`src/rtl/fixed_point_pkg.sv`:
```
// Shared definitions for the fixed-point ALU: op encoding, FSM states and saturation.
package fixed_point_pkg;

  // Operator codes; the stack machine reserves 3'd6 for VAR
  localparam logic [2:0] PLUS = 3'd0;
  localparam logic [2:0] SUB  = 3'd1;
  localparam logic [2:0] MUL  = 3'd2;
  localparam logic [2:0] DIV  = 3'd3;
  localparam logic [2:0] POW  = 3'd4;

  typedef enum logic [2:0] {
    IDLE     = 3'd0,
    MUL_ITER = 3'd1,
    DIV_ITER = 3'd2,
    POW_ITER = 3'd3,
    FINISH   = 3'd4
  } alu_state_e;

  // Clamp a wide signed value into the range of an n-bit two's complement word
  function automatic logic signed [63:0] saturate(input logic signed [63:0] x,
                                                  input int unsigned n);
    logic signed [63:0] hi;
    logic signed [63:0] lo;
    hi = (64'sd1 <<< (n - 1)) - 64'sd1;
    lo = -(64'sd1 <<< (n - 1));
    if (x > hi) return hi;
    if (x < lo) return lo;
    return x;
  endfunction

endpackage

```
`src/rtl/fixed_point_alu_if.sv`:
```
// Request/response bundle between the stack machine and the fixed-point ALU.
interface fixed_point_alu_if #(
  parameter int unsigned INTEGER_PART_WIDTH    = 8,
  parameter int unsigned FRACTIONAL_PART_WIDTH = 8
);
  localparam int unsigned N = INTEGER_PART_WIDTH + FRACTIONAL_PART_WIDTH;

  logic                start;
  logic [2:0]          op;
  logic signed [N-1:0] a;
  logic signed [N-1:0] b;
  logic                done;
  logic signed [N-1:0] result;

  modport master (output start, op, a, b, input done, result);
  modport slave  (input start, op, a, b, output done, result);
endinterface

```
`src/rtl/fixed_point_divider.sv`:
```
// Restoring divider: quotient = (dividend << F) / divisor on magnitudes, one bit per cycle.
module fixed_point_divider #(
  parameter int unsigned N = 16,
  parameter int unsigned F = 8
) (
  input  logic           clk,
  input  logic           rst,
  input  logic           start,
  input  logic [N-1:0]   dividend,
  input  logic [N-1:0]   divisor,
  output logic [N+F-1:0] quotient,
  output logic           done
);
  localparam int unsigned QW = N + F;
  localparam int unsigned CW = $clog2(QW + 1);

  logic [N-1:0]  rem;
  logic [N-1:0]  divisor_q;
  logic [CW-1:0] count;
  logic          busy;
  logic [N:0]    rem_shift;
  logic [N:0]    rem_sub;

  // quotient doubles as the dividend shift register; bits leave the top, quotient bits enter the bottom
  assign rem_shift = {rem, quotient[QW-1]};
  assign rem_sub   = rem_shift - {1'b0, divisor_q};

  always_ff @(posedge clk) begin
    if (rst) begin
      quotient  <= '0;
      rem       <= '0;
      divisor_q <= '0;
      count     <= '0;
      busy      <= 1'b0;
      done      <= 1'b0;
    end else begin
      done <= 1'b0;
      if (start) begin
        quotient  <= {dividend, {F{1'b0}}};
        rem       <= '0;
        divisor_q <= divisor;
        count     <= CW'(QW);
        busy      <= 1'b1;
      end else if (busy) begin
        if (!rem_sub[N]) begin
          rem      <= rem_sub[N-1:0];
          quotient <= {quotient[QW-2:0], 1'b1};
        end else begin
          rem      <= rem_shift[N-1:0];
          quotient <= {quotient[QW-2:0], 1'b0};
        end
        count <= count - CW'(1);
        if (count == CW'(1)) begin
          busy <= 1'b0;
          done <= 1'b1;
        end
      end
    end
  end

endmodule

```
`src/rtl/fixed_point_alu.sv`:
```
// Multi-cycle saturating Q(I).(F) ALU: add, subtract, multiply, divide and integer power.
module fixed_point_alu
  import fixed_point_pkg::*;
#(
  parameter int unsigned INTEGER_PART_WIDTH    = 8,
  parameter int unsigned FRACTIONAL_PART_WIDTH = 8
) (
  input logic              clk,
  input logic              rst,
  fixed_point_alu_if.slave bus
);
  localparam int unsigned I  = INTEGER_PART_WIDTH;
  localparam int unsigned F  = FRACTIONAL_PART_WIDTH;
  localparam int unsigned N  = I + F;
  localparam int unsigned BW = (I > 1) ? $clog2(I) : 1;
  localparam logic signed [N-1:0] ONE  = N'(64'd1 << F);
  localparam logic signed [N-1:0] SMAX = {1'b0, {(N-1){1'b1}}};
  localparam logic signed [N-1:0] SMIN = {1'b1, {(N-1){1'b0}}};

  alu_state_e          state, state_next;
  logic                done_q, done_next;
  logic signed [N-1:0] result_q, result_next;
  logic signed [N-1:0] acc, acc_next;
  logic signed [N-1:0] base, base_next;
  logic [I-1:0]        exp_mag, exp_next;
  logic [BW-1:0]       bit_idx, bit_next;
  logic                phase, phase_next;
  logic                pow_neg, pow_neg_next;
  logic                neg_q, neg_q_next;

  logic                div_go;
  logic [N-1:0]        div_dvd;
  logic [N-1:0]        div_dvs;
  logic [N+F-1:0]      div_quot;
  logic                div_done;

  logic signed [N:0]     sum_add, sum_sub;
  logic [N-1:0]          a_mag, b_mag;
  logic [I-1:0]          exp_raw, exp_abs;
  logic signed [N-1:0]   mul_y, mul_sat, pow_acc;
  logic signed [2*N-1:0] product;
  logic signed [N+F:0]   q_signed;

  assign bus.done   = done_q;
  assign bus.result = result_q;

  assign sum_add = (N+1)'(bus.a) + (N+1)'(bus.b);
  assign sum_sub = (N+1)'(bus.a) - (N+1)'(bus.b);
  assign a_mag   = bus.a[N-1] ? N'(-bus.a) : N'(bus.a);
  assign b_mag   = bus.b[N-1] ? N'(-bus.b) : N'(bus.b);
  assign exp_raw = bus.b[N-1:F];
  assign exp_abs = exp_raw[I-1] ? I'(-exp_raw) : exp_raw;

  // Single shared multiplier: MUL uses acc*base, POW alternates square and multiply-by-base
  assign mul_y   = (state == POW_ITER && !phase) ? acc : base;
  assign product = (2*N)'(acc) * (2*N)'(mul_y);
  assign mul_sat = N'(saturate(64'(product >>> F), N));

  assign q_signed = neg_q ? -$signed({1'b0, div_quot}) : $signed({1'b0, div_quot});

  fixed_point_divider #(.N(N), .F(F)) u_divider (
    .clk      (clk),
    .rst      (rst),
    .start    (div_go),
    .dividend (div_dvd),
    .divisor  (div_dvs),
    .quotient (div_quot),
    .done     (div_done)
  );

  always_ff @(posedge clk) begin
    if (rst) begin
      state    <= IDLE;
      done_q   <= 1'b1;
      result_q <= '0;
      acc      <= '0;
      base     <= '0;
      exp_mag  <= '0;
      bit_idx  <= '0;
      phase    <= 1'b0;
      pow_neg  <= 1'b0;
      neg_q    <= 1'b0;
    end else begin
      state    <= state_next;
      done_q   <= done_next;
      result_q <= result_next;
      acc      <= acc_next;
      base     <= base_next;
      exp_mag  <= exp_next;
      bit_idx  <= bit_next;
      phase    <= phase_next;
      pow_neg  <= pow_neg_next;
      neg_q    <= neg_q_next;
    end
  end

  always_comb begin
    state_next   = state;
    done_next    = done_q;
    result_next  = result_q;
    acc_next     = acc;
    base_next    = base;
    exp_next     = exp_mag;
    bit_next     = bit_idx;
    phase_next   = phase;
    pow_neg_next = pow_neg;
    neg_q_next   = neg_q;
    div_go       = 1'b0;
    div_dvd      = a_mag;
    div_dvs      = b_mag;
    pow_acc      = acc;

    case (state)
      IDLE: begin
        if (bus.start) begin
          done_next  = 1'b0;
          state_next = FINISH;
          case (bus.op)
            PLUS: acc_next = N'(saturate(64'(sum_add), N));
            SUB:  acc_next = N'(saturate(64'(sum_sub), N));
            MUL: begin
              acc_next   = bus.a;
              base_next  = bus.b;
              state_next = MUL_ITER;
            end
            DIV: begin
              if (bus.b == '0) begin
                acc_next = (bus.a == '0) ? '0 : (bus.a[N-1] ? SMIN : SMAX);
              end else begin
                div_go     = 1'b1;
                neg_q_next = bus.a[N-1] ^ bus.b[N-1];
                state_next = DIV_ITER;
              end
            end
            POW: begin
              acc_next     = ONE;
              base_next    = bus.a;
              exp_next     = exp_abs;
              pow_neg_next = exp_raw[I-1];
              bit_next     = BW'(I - 1);
              phase_next   = 1'b0;
              state_next   = POW_ITER;
            end
            default: acc_next = '0;
          endcase
        end
      end
      MUL_ITER: begin
        result_next = mul_sat;
        done_next   = 1'b1;
        state_next  = IDLE;
      end
      POW_ITER: begin
        if (!phase) begin
          acc_next   = mul_sat;
          phase_next = 1'b1;
        end else begin
          phase_next = 1'b0;
          pow_acc    = exp_mag[bit_idx] ? mul_sat : acc;
          acc_next   = pow_acc;
          if (bit_idx == '0) begin
            state_next = FINISH;
            // Negative exponent: reciprocal through the divider; 1.0/0 saturates high
            if (pow_neg) begin
              if (pow_acc == '0) begin
                acc_next = SMAX;
              end else begin
                div_go     = 1'b1;
                div_dvd    = N'(ONE);
                div_dvs    = pow_acc[N-1] ? N'(-pow_acc) : N'(pow_acc);
                neg_q_next = pow_acc[N-1];
                state_next = DIV_ITER;
              end
            end
          end else begin
            bit_next = bit_idx - BW'(1);
          end
        end
      end
      DIV_ITER: begin
        if (div_done) begin
          result_next = N'(saturate(64'(q_signed), N));
          done_next   = 1'b1;
          state_next  = IDLE;
        end
      end
      FINISH: begin
        result_next = acc;
        done_next   = 1'b1;
        state_next  = IDLE;
      end
      default: state_next = IDLE;
    endcase
  end

endmodule

```
`src/flat_wrapper.sv`:
```
// flat-port wrapper written by rule: the top's interface ports become plain ports
module fixed_point_alu_flat import fixed_point_pkg::*;
#(
  parameter int unsigned INTEGER_PART_WIDTH    = 8,
  parameter int unsigned FRACTIONAL_PART_WIDTH = 8
)
  (clk, rst, bus_start, bus_op, bus_a, bus_b, bus_done, bus_result);
  fixed_point_alu_if #(.INTEGER_PART_WIDTH(INTEGER_PART_WIDTH), .FRACTIONAL_PART_WIDTH(FRACTIONAL_PART_WIDTH)) bus_i ();
  input logic clk;
  input logic rst;
  input wire logic [$bits(bus_i.start)-1:0] bus_start;
  input wire logic [$bits(bus_i.op)-1:0] bus_op;
  input wire logic [$bits(bus_i.a)-1:0] bus_a;
  input wire logic [$bits(bus_i.b)-1:0] bus_b;
  output wire logic [$bits(bus_i.done)-1:0] bus_done;
  output wire logic [$bits(bus_i.result)-1:0] bus_result;
  assign bus_i.start = bus_start;
  assign bus_i.op = bus_op;
  assign bus_i.a = bus_a;
  assign bus_i.b = bus_b;
  assign bus_done = bus_i.done;
  assign bus_result = bus_i.result;
  fixed_point_alu #(.INTEGER_PART_WIDTH(INTEGER_PART_WIDTH), .FRACTIONAL_PART_WIDTH(FRACTIONAL_PART_WIDTH)) u_core (.clk(clk), .rst(rst), .bus(bus_i));
endmodule
```
`config.mk`:
```
export PLATFORM = asap7
export DESIGN_NAME = fixed_point_alu_flat
export DESIGN_NICKNAME = d
export VERILOG_FILES = /design/src/rtl/fixed_point_pkg.sv /design/src/rtl/fixed_point_alu_if.sv /design/src/rtl/fixed_point_divider.sv /design/src/rtl/fixed_point_alu.sv /design/src/flat_wrapper.sv
export SDC_FILE = /design/constraint.sdc
export NUM_CORES = 1
export LEC_CHECK = 0
export ABC_CLOCK_PERIOD_IN_PS = 2240
export BUFFER_PORTS_ARGS = -buffer_cell BUFx2_ASAP7_75t_R
export CAP_MARGIN = 10
export CORE_ASPECT_RATIO = 0.6
export CORE_MARGIN = 1.2
export CORE_UTILIZATION = 55
export CORNER = WC
export CTS_BUF_LIST = BUFx4_ASAP7_75t_R BUFx8_ASAP7_75t_R BUFx16f_ASAP7_75t_R
export CTS_CLUSTER_SIZE = 28
export DETAILED_ROUTE_END_ITERATION = 10
export PLACE_DENSITY = 0.82
export SLEW_MARGIN = 10
export SYNTH_ARGS = -nofsm -noshare
export SYNTH_HDL_FRONTEND = slang
export SYNTH_SLANG_ARGS = --single-unit
```
`constraint.sdc`:
```
# times in ps, capacitances in fF
create_clock -name clk -period 2240 [get_ports clk]
set_clock_uncertainty 20 [all_clocks]
set_input_delay 112 -clock clk [delete_from_list [all_inputs] [get_ports clk]]
set_output_delay 112 -clock clk [all_outputs]
set_load 5 [all_outputs]
```
# After elaboration in Yosys (flattened, before gate mapping)

Index checks and enable logic that the tools add are counted.

Word-level logic and storage cells: 208
Bits in writable memories: 0
ROM bits: 0
Input port bits: 38
Register bits after elaboration: 129
Memories: 0
Bits in latches: 0
Output and inout port bits: 17

Add/subtract/negate cells: 10
Equal/unequal tests: 20
Bitwise logic cells: 2
Shift-type cells: 0
$lt $le $gt $ge: 9
$mul: 1
Div/mod/pow operators: 0
Reduce and logical (&&, ||, !) cells: 25
Mux-type cells: 123

Operators with widths:

| operator             | count |
|---|---|
| $mux 16              | 41 |
| $pmux 16 s5          | 1 |
| $pmux 16 s2          | 2 |
| $mux 1               | 53 |
| $logic_not 16->1     | 3 |
| $mux 24              | 2 |
| $neg 16->16          | 3 |
| $pmux 16 s3          | 1 |
| $gt 17x16->1 const B | 2 |
| $lt 17x16->1 const B | 2 |
| $mux 3               | 11 |
| $mul 16x16->32       | 1 |
| $gt 25x16->1 const B | 1 |
| $lt 25x16->1 const B | 1 |
| $mux 25              | 1 |
| $neg 24->25          | 1 |
| $gt 24x16->1 const B | 1 |
| $lt 24x16->1 const B | 1 |
| $pmux 3 s3           | 2 |
| $add 16x16->17       | 1 |
| $sub 16x16->17       | 1 |
| $sub 17x16->17       | 1 |
| $ne 2x2->1 const B   | 8 |
| $reduce_and 3->1     | 5 |
| 29 further kinds     | 44 |

# Longest topological paths before layout

Gate-level depths: netlist of the first run.

Word-level depth: 17
Mapped depth: 45
Depth with buffers taken out: 36

# Hierarchy

Synthesis of the first run repeated with hierarchy kept, for this count alone.

Cells, all modules: 3,079
Area total of the unflattened synthesis: 343.957 um^2

By module, submodules not included:

| module              | area an instance (um^2) | cells each | times used | sequential area each (um^2) |
|---|---|---|---|---|
| fixed_point_alu     | 283.319                 | 2,591      | 1          | 19.246 |
| fixed_point_divider | 60.638                  | 488        | 1          | 18.371 |

# Least setup slack after synthesis of the first run

OpenSTA, ideal clock, no wires.

Path type: register -> register
Start: register u_core.state[1]
End: register u_core.u_divider.rem[4]
Buffers on the path: 10
Setup time: 27.6 ps
Data required time: 2,192.4 ps
Period minus slack after synthesis: 2,085.5 ps
Arrival time: 2,037.9 ps
Stages on the path, launching flop included: 44
Path slack: 154.5 ps
Path through: DFFHQNx1 BUFx6f INVx1 BUFx3 AND4x1 BUFx2 BUFx2 AO21x1 BUFx2 BUFx2 BUFx2 NOR2x1 FAx1 XNOR2x2 AO22x1 FAx1 INVx1 FAx1 [... 8 more ...] MAJx2 MAJx2 OR2x2 NAND2x1 OR3x1 AOI211x1 AOI211x1 AND4x1 AO31x2 BUFx3 OA21x2 AO21x1 AND3x1 AO31x2 AND3x1 BUFx2 OA211x2 BUFx2

Word-level cells in the longest chain between the ends: 17
Elaborated cells on any way between the ends: 21
Those cells by class: 1 x mul; 2 x order compare; 1 x eq/ne; 13 x mux; 4 x reduce/logical

Ends and longest elaborated chain:

| what                        | RTL line                                      | text |
|---|---|---|
| from (decl)                 | fixed_point_alu.sv:20                         | `alu_state_e state, state_next;` |
| from (signal assigned)      | fixed_point_alu.sv:84                         | `state <= state_next;` |
| $eq 3x2->1                  | fixed_point_alu.sv:55, fixed_point_alu.sv:113 |  |
| $logic_and 1x1->1           | fixed_point_alu.sv:55                         | `assign mul_y = (state == POW_ITER && !phase) ? acc : base;` |
| $mux 16                     | fixed_point_alu.sv:55                         |  |
| $mul 16x16->32              | fixed_point_alu.sv:56                         | `assign product = (2*N)'(acc) * (2*N)'(mul_y);` |
| $lt 24x16->1                | fixed_point_pkg.sv:27                         | `if (x < lo) return lo;` |
| $mux 1 (2 in a row)         | fixed_point_pkg.sv:27                         |  |
| $mux 16                     | fixed_point_pkg.sv:28                         | `return x;` |
| $mux 16                     | fixed_point_pkg.sv:27                         |  |
| $mux 16                     | fixed_point_alu.sv:159                        | `pow_acc = exp_mag[bit_idx] ? mul_sat : acc;` |
| $logic_not 16->1            | fixed_point_alu.sv:165                        | `if (pow_acc == '0) begin` |
| $mux 1                      | fixed_point_alu.sv:165                        |  |
| $mux 1                      | fixed_point_alu.sv:164                        | `if (pow_neg) begin` |
| $mux 1                      | fixed_point_alu.sv:161                        | `if (bit_idx == '0) begin` |
| $mux 1                      | fixed_point_alu.sv:154                        | `if (!phase) begin` |
| $pmux 1 s2 *                | fixed_point_alu.sv:113                        | `case (state)` |
| $reduce_or 2->1 (no line) * | -                                             |  |
| to (signal assigned)        | fixed_point_divider.sv:46                     | `rem <= rem_sub[N-1:0];` |
| to (signal assigned)        | fixed_point_divider.sv:49                     | `rem <= rem_shift[N-1:0];` |
| to (decl)                   | fixed_point_divider.sv:17                     | `logic [N-1:0] rem;` |

Mark *: on every way between the ends. The rest lies on a longest branch, timed or not. The select of a mux whose other input is x is not followed.
A chain may end at the register's enable or synchronous reset.

# Final worst setup path of the first run

Start: register u_core.state[1]
End: register u_core.u_divider.quotient[19]

Word-level cells in the longest chain between the ends: 17
Elaborated cells on any way between the ends: 27
Those cells by class: 1 x mul; 2 x order compare; 1 x eq/ne; 19 x mux; 4 x reduce/logical

Ends and longest elaborated chain:

| what                                                | RTL line                                      | text |
|---|---|---|
| $eq 3x2->1                                          | fixed_point_alu.sv:55, fixed_point_alu.sv:113 |  |
| $logic_and 1x1->1                                   | fixed_point_alu.sv:55                         |  |
| $mux 16                                             | fixed_point_alu.sv:55                         |  |
| $mul 16x16->32                                      | fixed_point_alu.sv:56                         |  |
| $lt 24x16->1                                        | fixed_point_pkg.sv:27                         |  |
| $mux 1 (2 in a row)                                 | fixed_point_pkg.sv:27                         |  |
| $mux 16                                             | fixed_point_pkg.sv:28                         |  |
| $mux 16                                             | fixed_point_pkg.sv:27                         |  |
| $mux 16                                             | fixed_point_alu.sv:159                        |  |
| $logic_not 16->1                                    | fixed_point_alu.sv:165                        |  |
| $mux 1 / $mux 16 (equally long branches)            | fixed_point_alu.sv:165                        |  |
| $mux 1 / $mux 16 (equally long branches)            | fixed_point_alu.sv:164                        |  |
| $mux 1 / $mux 16 (equally long branches)            | fixed_point_alu.sv:161                        |  |
| $mux 1 / $mux 16 (equally long branches)            | fixed_point_alu.sv:154                        |  |
| $pmux 1 s2 / $mux 16 (equally long branches)        | fixed_point_alu.sv:113                        |  |
| $mux 24 / $reduce_bool 2->1 (equally long branches) | -                                             |  |
| to (signal assigned)                                | fixed_point_divider.sv:39                     | `quotient <= {dividend, {F{1'b0}}};` |
| to (signal assigned)                                | fixed_point_divider.sv:47                     | `quotient <= {quotient[QW-2:0], 1'b1};` |
| to (signal assigned)                                | fixed_point_divider.sv:50                     | `quotient <= {quotient[QW-2:0], 1'b0};` |
| to (decl)                                           | fixed_point_divider.sv:11                     | `output logic [N+F-1:0] quotient,` |

Several ways; a longest one is shown, not always the timed one. The select of a mux whose other input is x is not followed.

==> metrics.txt, run 1 <==
GRT Total Usage=around 14%; Final setup viols=0; Netlist cell types=43; Slew HR=19.5%; final setup TNS=0 ps; fin nets=between 3000 and 4000; vias in the first global route=between 20000 and 25000; I/O pin count=55; Hold Path Class=in2reg; Max Slew Vio Count=0; flop and latch count out of synthesis=129; Routed Wire Length=8.34 mm; first drt pass iteration count=4; synthesized instance count=~2900; status=complete, no violations; RSZ-0062 raised after global routing=false; Worst R2R End=u_core.u_divider.quotient[19]$_SDFFE_PP0P_; Mapped Nets=3157; CP required=2325 ps; GP Congestion=0.672; pre-CTS setup slack=-41.0 ps; worst setup path start=u_core.state[1]$_SDFFE_PP0P_; peak supply drop=0.00122 V; area delta synth->final=1.20%; fin crit period=2169 ps; die area=between 700 and 800 sq um; Worst-Skew Late Latency=118 ps; final hold violations=0; FF-to-FF path depth=38; Yosys warning count=1; layout cell share with drive strength beyond 1=36.9%; Initial Utilization=a little under three fifths; Reg clk slew, reported paths=20 ps; Clock Tree Root=BUFx8; clk sinks=around 130; Slowest-stage cell, CP=DFFHQNx1; Clock Path Buffers=2; total power=around 0.00072 W; Core ar.=573 sq um; max incr delay on CP=roughly 110 ps; Slew @ Worst Pin=258 ps; initial drt markers=around 840; Arr. time, crit path=2253 ps; fin crit share=between 90% and 100%; DRC=0; drt via density=8.47; Async S/R FF share, synth=0%; Setup crit end=u_core.u_divider.quotient[19]$_SDFFE_PP0P_; width of the die=approximately 34 um; Critical Path Sink Type=flip-flop; post-DR wirelength/cell=2.81 um; worst r2r src=u_core.state[1]$_SDFFE_PP0P_; die extent in y=21.2 um; CP Class=reg2reg; H-tree depth=4; largest net degree at the start of global routing=45; total CTS buffers=17; Port Buffers=54; top_reg_cell synth=DFFHQNx1; Antenna Diode Count=0; first-pass GRT wire length=12.6 mm; maximum clock rate=461 MHz; Post-Syn Area per Cell=0.112 sq um; area of the mapped netlist=323 sq um; Seq/Total Area, Yosys=11.6%; Register-to-Register Setup Slack=71 ps; via count=roughly 25000; Worst setup SP type=flip-flop; CTS tree=built; Critical Path Most Common Cell=INVx1; final worst setup slack=71.2 ps; final HPWL from detailed placement=6.74 mm; global route total overflow=0; power density cells=2210 mW/mm^2; Final ANT Viol Nets=0; Static Leak=4230 nW; Row Count=a little under 70; maxcap violations=0; Crit Path Max Fanout=27
## cells by family after synthesis
kind of cell	after synthesis	synth area share, %
XOR/XNOR	262	13.0
AO/OA/AOI/OAI	567	20.3
buffers and inverters	746	12.6
adder cells (fa/ha/maj)	350	19.4
AND/OR/NAND/NOR	837	23.1
flip-flops	129	11.6
## cells in the mapped netlist, types with 24 or more instances
cell type,number,area share (%)
AND2x2,130,3.5
AND3x1,83,2.2
NOR2x1,242,6.6
INVx1,489,6.6
AOI211x1,24,1.3
MAJx2,122,5.0
FAx1,228,14
NAND2x1,141,3.8
AO21x1,169,4.6
OR3x1,90,2.4
OA211x2,110,4.0
OR2x2,96,2.6
XNOR2x2,184,9.1
OA21x2,101,3.2
AOI21x1,57,2.1
BUFx2,241,5.4
XOR2x2,77,3.8
DFFHQNx1,129,12
## timing repair
action                                 CTS  global route
endpoints found under the hold margin    0             0
gates resized for setup                  2            11
hold buffers                             0             0
cloned                                   0             1
pin swaps                                4             6
setup endpoints to repair               46            76
setup buffers                            9             8
## per-layer routing
layer	GRT usage, %	routed length (um)	vias to the layer above
M2	34.0	2640	13400
M3	22.6	3380	2844
M6	0.593	81	0
M5	1.53	141	44
M7	0	0	-
M4	9.98	2090	257
M1	-	-	8523
## per-stage QoR
step	hold WS [ps]	area (sq um)	util, %	instances
4_1_cts	26.2	326	56.9	2954
6_report	29.5	327	57.0	2963
5_1_grt	28.9	327	57.0	2963
3_3_place_gp	65.4	317	55.3	2913
2_1_floorplan	62.5	323	-	2891
3_5_place_dp	67.2	317	55.3	2913
## area by class of cell
type,count,area (sq um)
multi-input combinational,2017,245
tap,171,4.99
timing repair buffer,123,9.23
clock inverter,13,2.38
clock buffer,19,5.95
fill,2708,246
inverter,491,21.5
sequential,129,37.7
## worst min-delay path by stage
stage	from	end	slack, ps	cells past startpoint
after floorplan	u_core.bus.result[11]$_SDFFE_PP0P_	u_core.bus.result[11]$_SDFFE_PP0P_	62	1
after global placement	u_core.bus.result[7]$_SDFFE_PP0P_	u_core.bus.result[7]$_SDFFE_PP0P_	65	1
after detailed placement	u_core.bus.result[2]$_SDFFE_PP0P_	u_core.bus.result[2]$_SDFFE_PP0P_	67	1
after CTS	bus_start	u_core.state[1]$_SDFFE_PP0P_	26	3
after global routing	bus_start	u_core.state[1]$_SDFFE_PP0P_	29	3
final	bus_start	u_core.state[1]$_SDFFE_PP0P_	30	3
## state kept, by name, summed over array words and instances, names as in the netlist
register                    count
u_core.bit_idx                  3
u_core.state                    3
u_core.u_divider.busy           1
u_core.exp_mag                  8
u_core.neg_q                    1
u_core.base                    16
u_core.u_divider.count          5
u_core.u_divider.quotient      24
u_core.pow_neg                  1
u_core.bus.done                 1
u_core.u_divider.rem           16
u_core.bus.result              16
u_core.acc                     16
u_core.u_divider.divisor_q     16
u_core.u_divider.done           1
u_core.phase                    1
## power by group
part / internal [W] / total [W] / switching [W]
registers: 0.0000709 / 0.0000817 / 0.0000105
clock network: 0.0000476 / 0.0000779 / 0.0000301
logic: 0.000241 / 0.000563 / 0.000319
total: 0.000360 / 0.000723 / 0.000359
## critical path: cells and delay by family, from the launching register on
kind | cells | cell delay, ps
DFF | 1 | 115
adders and majority gates | 7 | 467
and+or+nand+nor | 10 | 493
AOI/OAI and AO/OA | 11 | 600
xor gates and xnor gates | 3 | 181
buffers and inverters | 7 | 262
## layout by cell type, fill, tap and decap left out, drive strengths merged
| master | count |
|---|---|
| AND3 | 83 |
| XOR2 | 77 |
| OAI22 | 1 |
| OA21 | 101 |
| OAI21 | 21 |
| AOI221 | 4 |
| AOI21 | 57 |
| AND4 | 17 |
| CKINVDC | 5 |
| AND5 | 14 |
| OA31 | 4 |
| AO31 | 7 |
| BUF | 142 |
| OR3 | 90 |
| AO21 | 170 |
| NAND2 | 143 |
| OA22 | 7 |
| FA | 228 |
| DFFHQN | 129 |
| NOR2 | 242 |
| OR2 | 96 |
| AO211 | 2 |
| OA221 | 14 |
| NOR3 | 1 |
| AO22 | 5 |
| OR5 | 3 |
| NAND3 | 5 |
| AOI211 | 24 |
| OA211 | 110 |
| AND2 | 131 |
| AO221 | 23 |
| MAJ | 122 |
| OR4 | 12 |
| XNOR2 | 185 |
| AO32 | 18 |
| INV | 499 |
No activity file was read; power rests on OpenSTA's default activity.
==> inputs of run 2 (changes only) <==
--- a/config.mk
+++ b/config.mk
@@ -15,6 +15,7 @@
 export CTS_BUF_LIST = BUFx4_ASAP7_75t_R BUFx8_ASAP7_75t_R BUFx16f_ASAP7_75t_R
 export CTS_CLUSTER_SIZE = 28
 export DETAILED_ROUTE_END_ITERATION = 10
+export GPL_TIMING_DRIVEN = 0
 export PLACE_DENSITY = 0.82
 export SLEW_MARGIN = 10
 export SYNTH_ARGS = -nofsm -noshare
==> metrics.txt, run 2 (synthesis results as in run 1) <==
Biggest register=u_core.u_divider.quotient; power density cells=2230 mW/mm^2; Routed M3 length=around 3.6 mm; initial drt markers=794; layout cell share with drive strength beyond 1=41.0%; width of the die=33.7 um; Final setup viols=0; I/O pin count=55; worst setup path start=u_core.phase$_SDFFE_PP0P_; Initial Utilization=56.4%; Row Count=68; total CTS buffers=17; GRT Max-Usage Layer=M2; max incr delay on CP=roughly 120 ps; Hold Path Class=in2reg; Worst setup SP type=flip-flop; M4 Wirelength=2.42 mm; DRC=0; largest net degree at the start of global routing=17; worst r2r src=u_core.phase$_SDFFE_PP0P_; M4 GRT Util=12.6%; Core ar.=around 570 sq um; commonest non-fill, non-tap cells in the layout=INVx1 (489), BUFx2 (293), NOR2x1 (241); Critical Path Sink Type=flip-flop; die extent in y=21.2 um; CP Class=reg2reg; final worst setup slack=26.3 ps; final instance area=342 sq um; worst hold start=bus_start; Slowest-stage cell, CP=FAx1; global route total overflow=0; maximum clock rate=452 MHz; multi-input logic area=245 sq um; Max Slew Vio Count=0; fin crit period=2214 ps; Seq. cell area=37.6 sq um; fill cell count=2825; Static Leak=4590 nW; Critical Path Most Common Cell=FAx1; Clock Tree Root=BUFx8; most common cell after layout, fill and taps aside=INVx1; drt via density=8.36; Slew @ Worst Pin=247 ps; DP Area=330 sq um; Clock Path Buffers=2; Antenna Diode Count=0; fin crit share=98.8%; peak supply drop=about 0.0017 V; GP Congestion=0.688; CTS tree=built; Port Buffers=32; final hold violations=0; Reg clk slew, reported paths=18 ps; pre-CTS setup slack=-144 ps; first-pass GRT wire length=13.4 mm; Final ANT Viol Nets=0; vias in the first global route=23600; max reg flops=24; Slew HR=22.9%; final HPWL from detailed placement=7.54 mm; via count=26500; Arr. time, crit path=2287 ps; Routed Wire Length=between 9 and 10 mm; M2 Track Usage GR=35.6%; post-DR wirelength/cell=2.86 um; Worst-Skew Late Latency=around 120 ps; Crit Path Max Fanout=10; # hold bufs at CTS=0; clk sinks=129; GRT Total Usage=15.0%; die area=713 sq um; status=complete, no violations; fin nets=3250; area delta synth->final=6.01%; CP required=2313 ps; maxcap violations=0; first drt pass iteration count=5; M3 GRT Util=24.3%; WL M2=2.80 mm; H-tree depth=4
run 2: where the power goes:
group	internal, W	switching (W)
Sequential	0.0000708	0.00000908
Combinational	0.000262	0.000336
Clock	0.0000514	0.0000282
Total	0.000384	0.000374
run 2: cell type report:
cell class	count	share of cell area (%)
clock buffer	21	1.92
buffer	251	5.62
timing repair buffer	78	1.72
sequential	129	11.0
multi-input combinational	2016	71.6
inverter	491	6.28
clock inverter	11	0.409
tap	171	1.46
run 2: critical path: cells and delay by family, from the launching register on:
family          cells  cell delay, ps
compound gates      8             381
fa+ha+maj           5             442
buf+inv            14             579
simple gates       10             485
flops               1              83
xor+xnor            3             182
run 2: final timing paths:
kind / endpoint / slack (ps) / cells after the start
setup / recovery: u_core.acc[6]$_SDFFE_PP0P_ / 26 / 40
setup reg to reg: u_core.acc[6]$_SDFFE_PP0P_ / 26 / 40
hold reg to reg: u_core.bus.result[8]$_SDFFE_PP0P_ / 67 / 1
hold / removal: u_core.state[1]$_SDFFE_PP0P_ / 31 / 3
run 2: metal layers:
| layer | part of all wire (%) | vias to the layer above |
|---|---|---|
| M3 | 40 | 3088 |
| M5 | 1.6 | 64 |
| M2 | 31 | 14100 |
| M7 | 0 | - |
| M6 | 0.70 | 0 |
| M4 | 27 | 259 |
| M1 | - | 8931 |
run 2: what timing repair did:
item / 4_1_cts / 5_1_grt
pin swaps: 12 / 25
resized for setup: 7 / 24
setup buffers: 22 / 24
endpoints found under the setup margin: 81 / 79
run 2: stage by stage:
stage          hold WS (ps)  TNS (ps)  std cells  total power, W  util (%)
2_1_floorplan          62.5         0       2891        0.000558         -
3_3_place_gp           66.0     -3706       3094        0.000637      57.6
3_5_place_dp           65.4     -7851       3094        0.000645      57.6
4_1_cts                28.5         0       3147        0.000736      59.3
5_1_grt                31.0      -532       3168        0.000780      59.8
6_report               30.8         0       3168        0.000763      59.8
==> inputs of run 3 (changes only) <==
--- a/config.mk
+++ b/config.mk
@@ -12,7 +12,7 @@
 export CORE_MARGIN = 1.2
 export CORE_UTILIZATION = 55
 export CORNER = WC
-export CTS_BUF_LIST = BUFx4_ASAP7_75t_R BUFx8_ASAP7_75t_R BUFx16f_ASAP7_75t_R
+export CTS_BUF_LIST = BUFx4_ASAP7_75t_R
 export CTS_CLUSTER_SIZE = 28
 export DETAILED_ROUTE_END_ITERATION = 10
 export GPL_TIMING_DRIVEN = 0
==> metrics.txt, run 3 (synthesis results as in run 1) <==
clk sinks=~130; layout cell share with drive strength beyond 1=about two fifths; most common cell after layout, fill and taps aside=INVx1; Antenna Diode Count=0; Routed Wire Length=8.97 mm; max incr delay on CP=122 ps; Worst setup SP type=flip-flop; Biggest register=u_core.u_divider.quotient; Clock Path Buffers=2; DRC=0; final HPWL from detailed placement=7.54 mm; GP Congestion=around 0.7; I/O pin count=55; Slew @ Worst Pin=roughly 270 ps; die area=just over 700 sq um; power density cells=2110 mW/mm^2; Hold Path Class=in2reg; Crit Path Max Fanout=10; GRT Total Usage=14.8%; first-pass GRT wire length=13.3 mm; via count=26200; fill cell count=around 2900; CP Class=reg2reg; Final setup viols=0; status=complete, no violations; initial drt markers=roughly 940; final hold violations=0; Core ar.=573 sq um; Critical Path Most Common Cell=FAx1; global route total overflow=0; width of the die=33.7 um; area delta synth->final=4.47%; H-tree depth=4; Critical Path Sink Type=flip-flop; maxcap violations=0; max reg flops=24; commonest non-fill, non-tap cells in the layout=INVx1 (489), BUFx2 (287), NOR2x1 (241); largest net degree at the start of global routing=17; Initial Utilization=56.4%; first drt pass iteration count=4; WL M2=between 2 and 3 mm; Arr. time, crit path=2288 ps; CP required=2318 ps; Final ANT Viol Nets=0; vias in the first global route=23500; Row Count=68; peak supply drop=0.00174 V; drt via density=about 8.3; Port Buffers=32; Routed M3 length=roughly 3.6 mm; M4 Wirelength=2.39 mm; Worst-Skew Late Latency=120 ps; total power=0.000713 W; fin crit share=98.7%; final instance area=337 sq um; Max Slew Vio Count=0; CTS tree=built; DP Area=roughly 330 sq um; post-DR wirelength/cell=2.84 um; Slew HR=16.1%; fin crit period=2210 ps; Static Leak=4480 nW; Reg clk slew, reported paths=roughly 38 ps; Clock Tree Root=BUFx4; maximum clock rate=about 450 MHz; die extent in y=21.2 um; total CTS buffers=17; fin nets=3245; Slowest-stage cell, CP=FAx1
run 3: cell count changes in the layout (fill, tap and decap cells not counted), sizes merged:
cell and delta:
BUF -9, INV +4
run 3: layout make-up:
type | count | area (sq um) | share of cell area [%]
timing repair buffer | 73 | 5.67 | 1.68
sequential | 129 | 37.6 | 11.1
inverter | 491 | 21.5 | 6.37
buffer | 251 | 19.2 | 5.70
clock inverter | 15 | 1.75 | 0.518
multi-input combinational | 2016 | 245 | 72.6
clock buffer | 17 | 1.74 | 0.514
tap | 171 | 4.99 | 1.48
run 3: repair_timing:
item	in CTS	in global routing
hold buffers	0	0
resized for setup	7	19
setup buffers	20	21
setup endpoints to repair	81	79
gates cloned	0	0
pin swaps	11	19
run 3: path summary, 6_finish.rpt:
| path | startpoint | endpoint | slack [ps] | cells after the start |
|---|---|---|---|---|
| hold reg to reg | u_core.bus.result[8]$_SDFFE_PP0P_ | u_core.bus.result[8]$_SDFFE_PP0P_ | 67 | 1 |
| hold / removal | bus_start | u_core.state[1]$_SDFFE_PP0P_ | 21 | 3 |
| setup / recovery | u_core.state[0]$_SDFFE_PP0P_ | u_core.u_divider.divisor_q[14]$_SDFFE_PP0P_ | 30 | 36 |
| setup reg to reg | u_core.state[0]$_SDFFE_PP0P_ | u_core.u_divider.divisor_q[14]$_SDFFE_PP0P_ | 30 | 36 |
run 3: report_power, final:
group | internal (W) | switching, W | leakage [nW]
clock | 0.0000134 | 0.0000233 | 49.5
combinational | 0.000259 | 0.000334 | 4090
sequential | 0.0000701 | 0.00000910 | 338
total | 0.000343 | 0.000366 | 4480
run 3: stage by stage:
step                instances  setup TNS, ps  utilization (%)  setup WS (ps)  hold WS, ps
finish                   3163              0             58.9           29.8         20.6
global route             3163           -444             58.9          -19.4         17.5
CTS                      3145              0             58.5           5.21         19.6
detailed placement       3094          -7851             57.6           -144         65.4
global placement         3094          -3706             57.6          -87.7         66.0
floorplan                2891              0                -            155         62.5
run 3: metal layers:
metal	vias up	track usage, %	share of wire, %
M7	-	0	0
M6	0	0.241	0.79
M5	54	1.56	1.6
M4	299	12.3	27
M3	3028	24.0	40
M2	13900	35.5	31
M1	8921	-	-
run 3: worst max-delay path, delay by kind of cell, from the launching register on:
family	cells	cell delay [ps]
AND/OR/NAND/NOR	10	563
AO/OA/AOI/OAI	10	513
buffers and inverters	11	474
adder cells (fa/ha/maj)	5	515
flip-flops	1	85
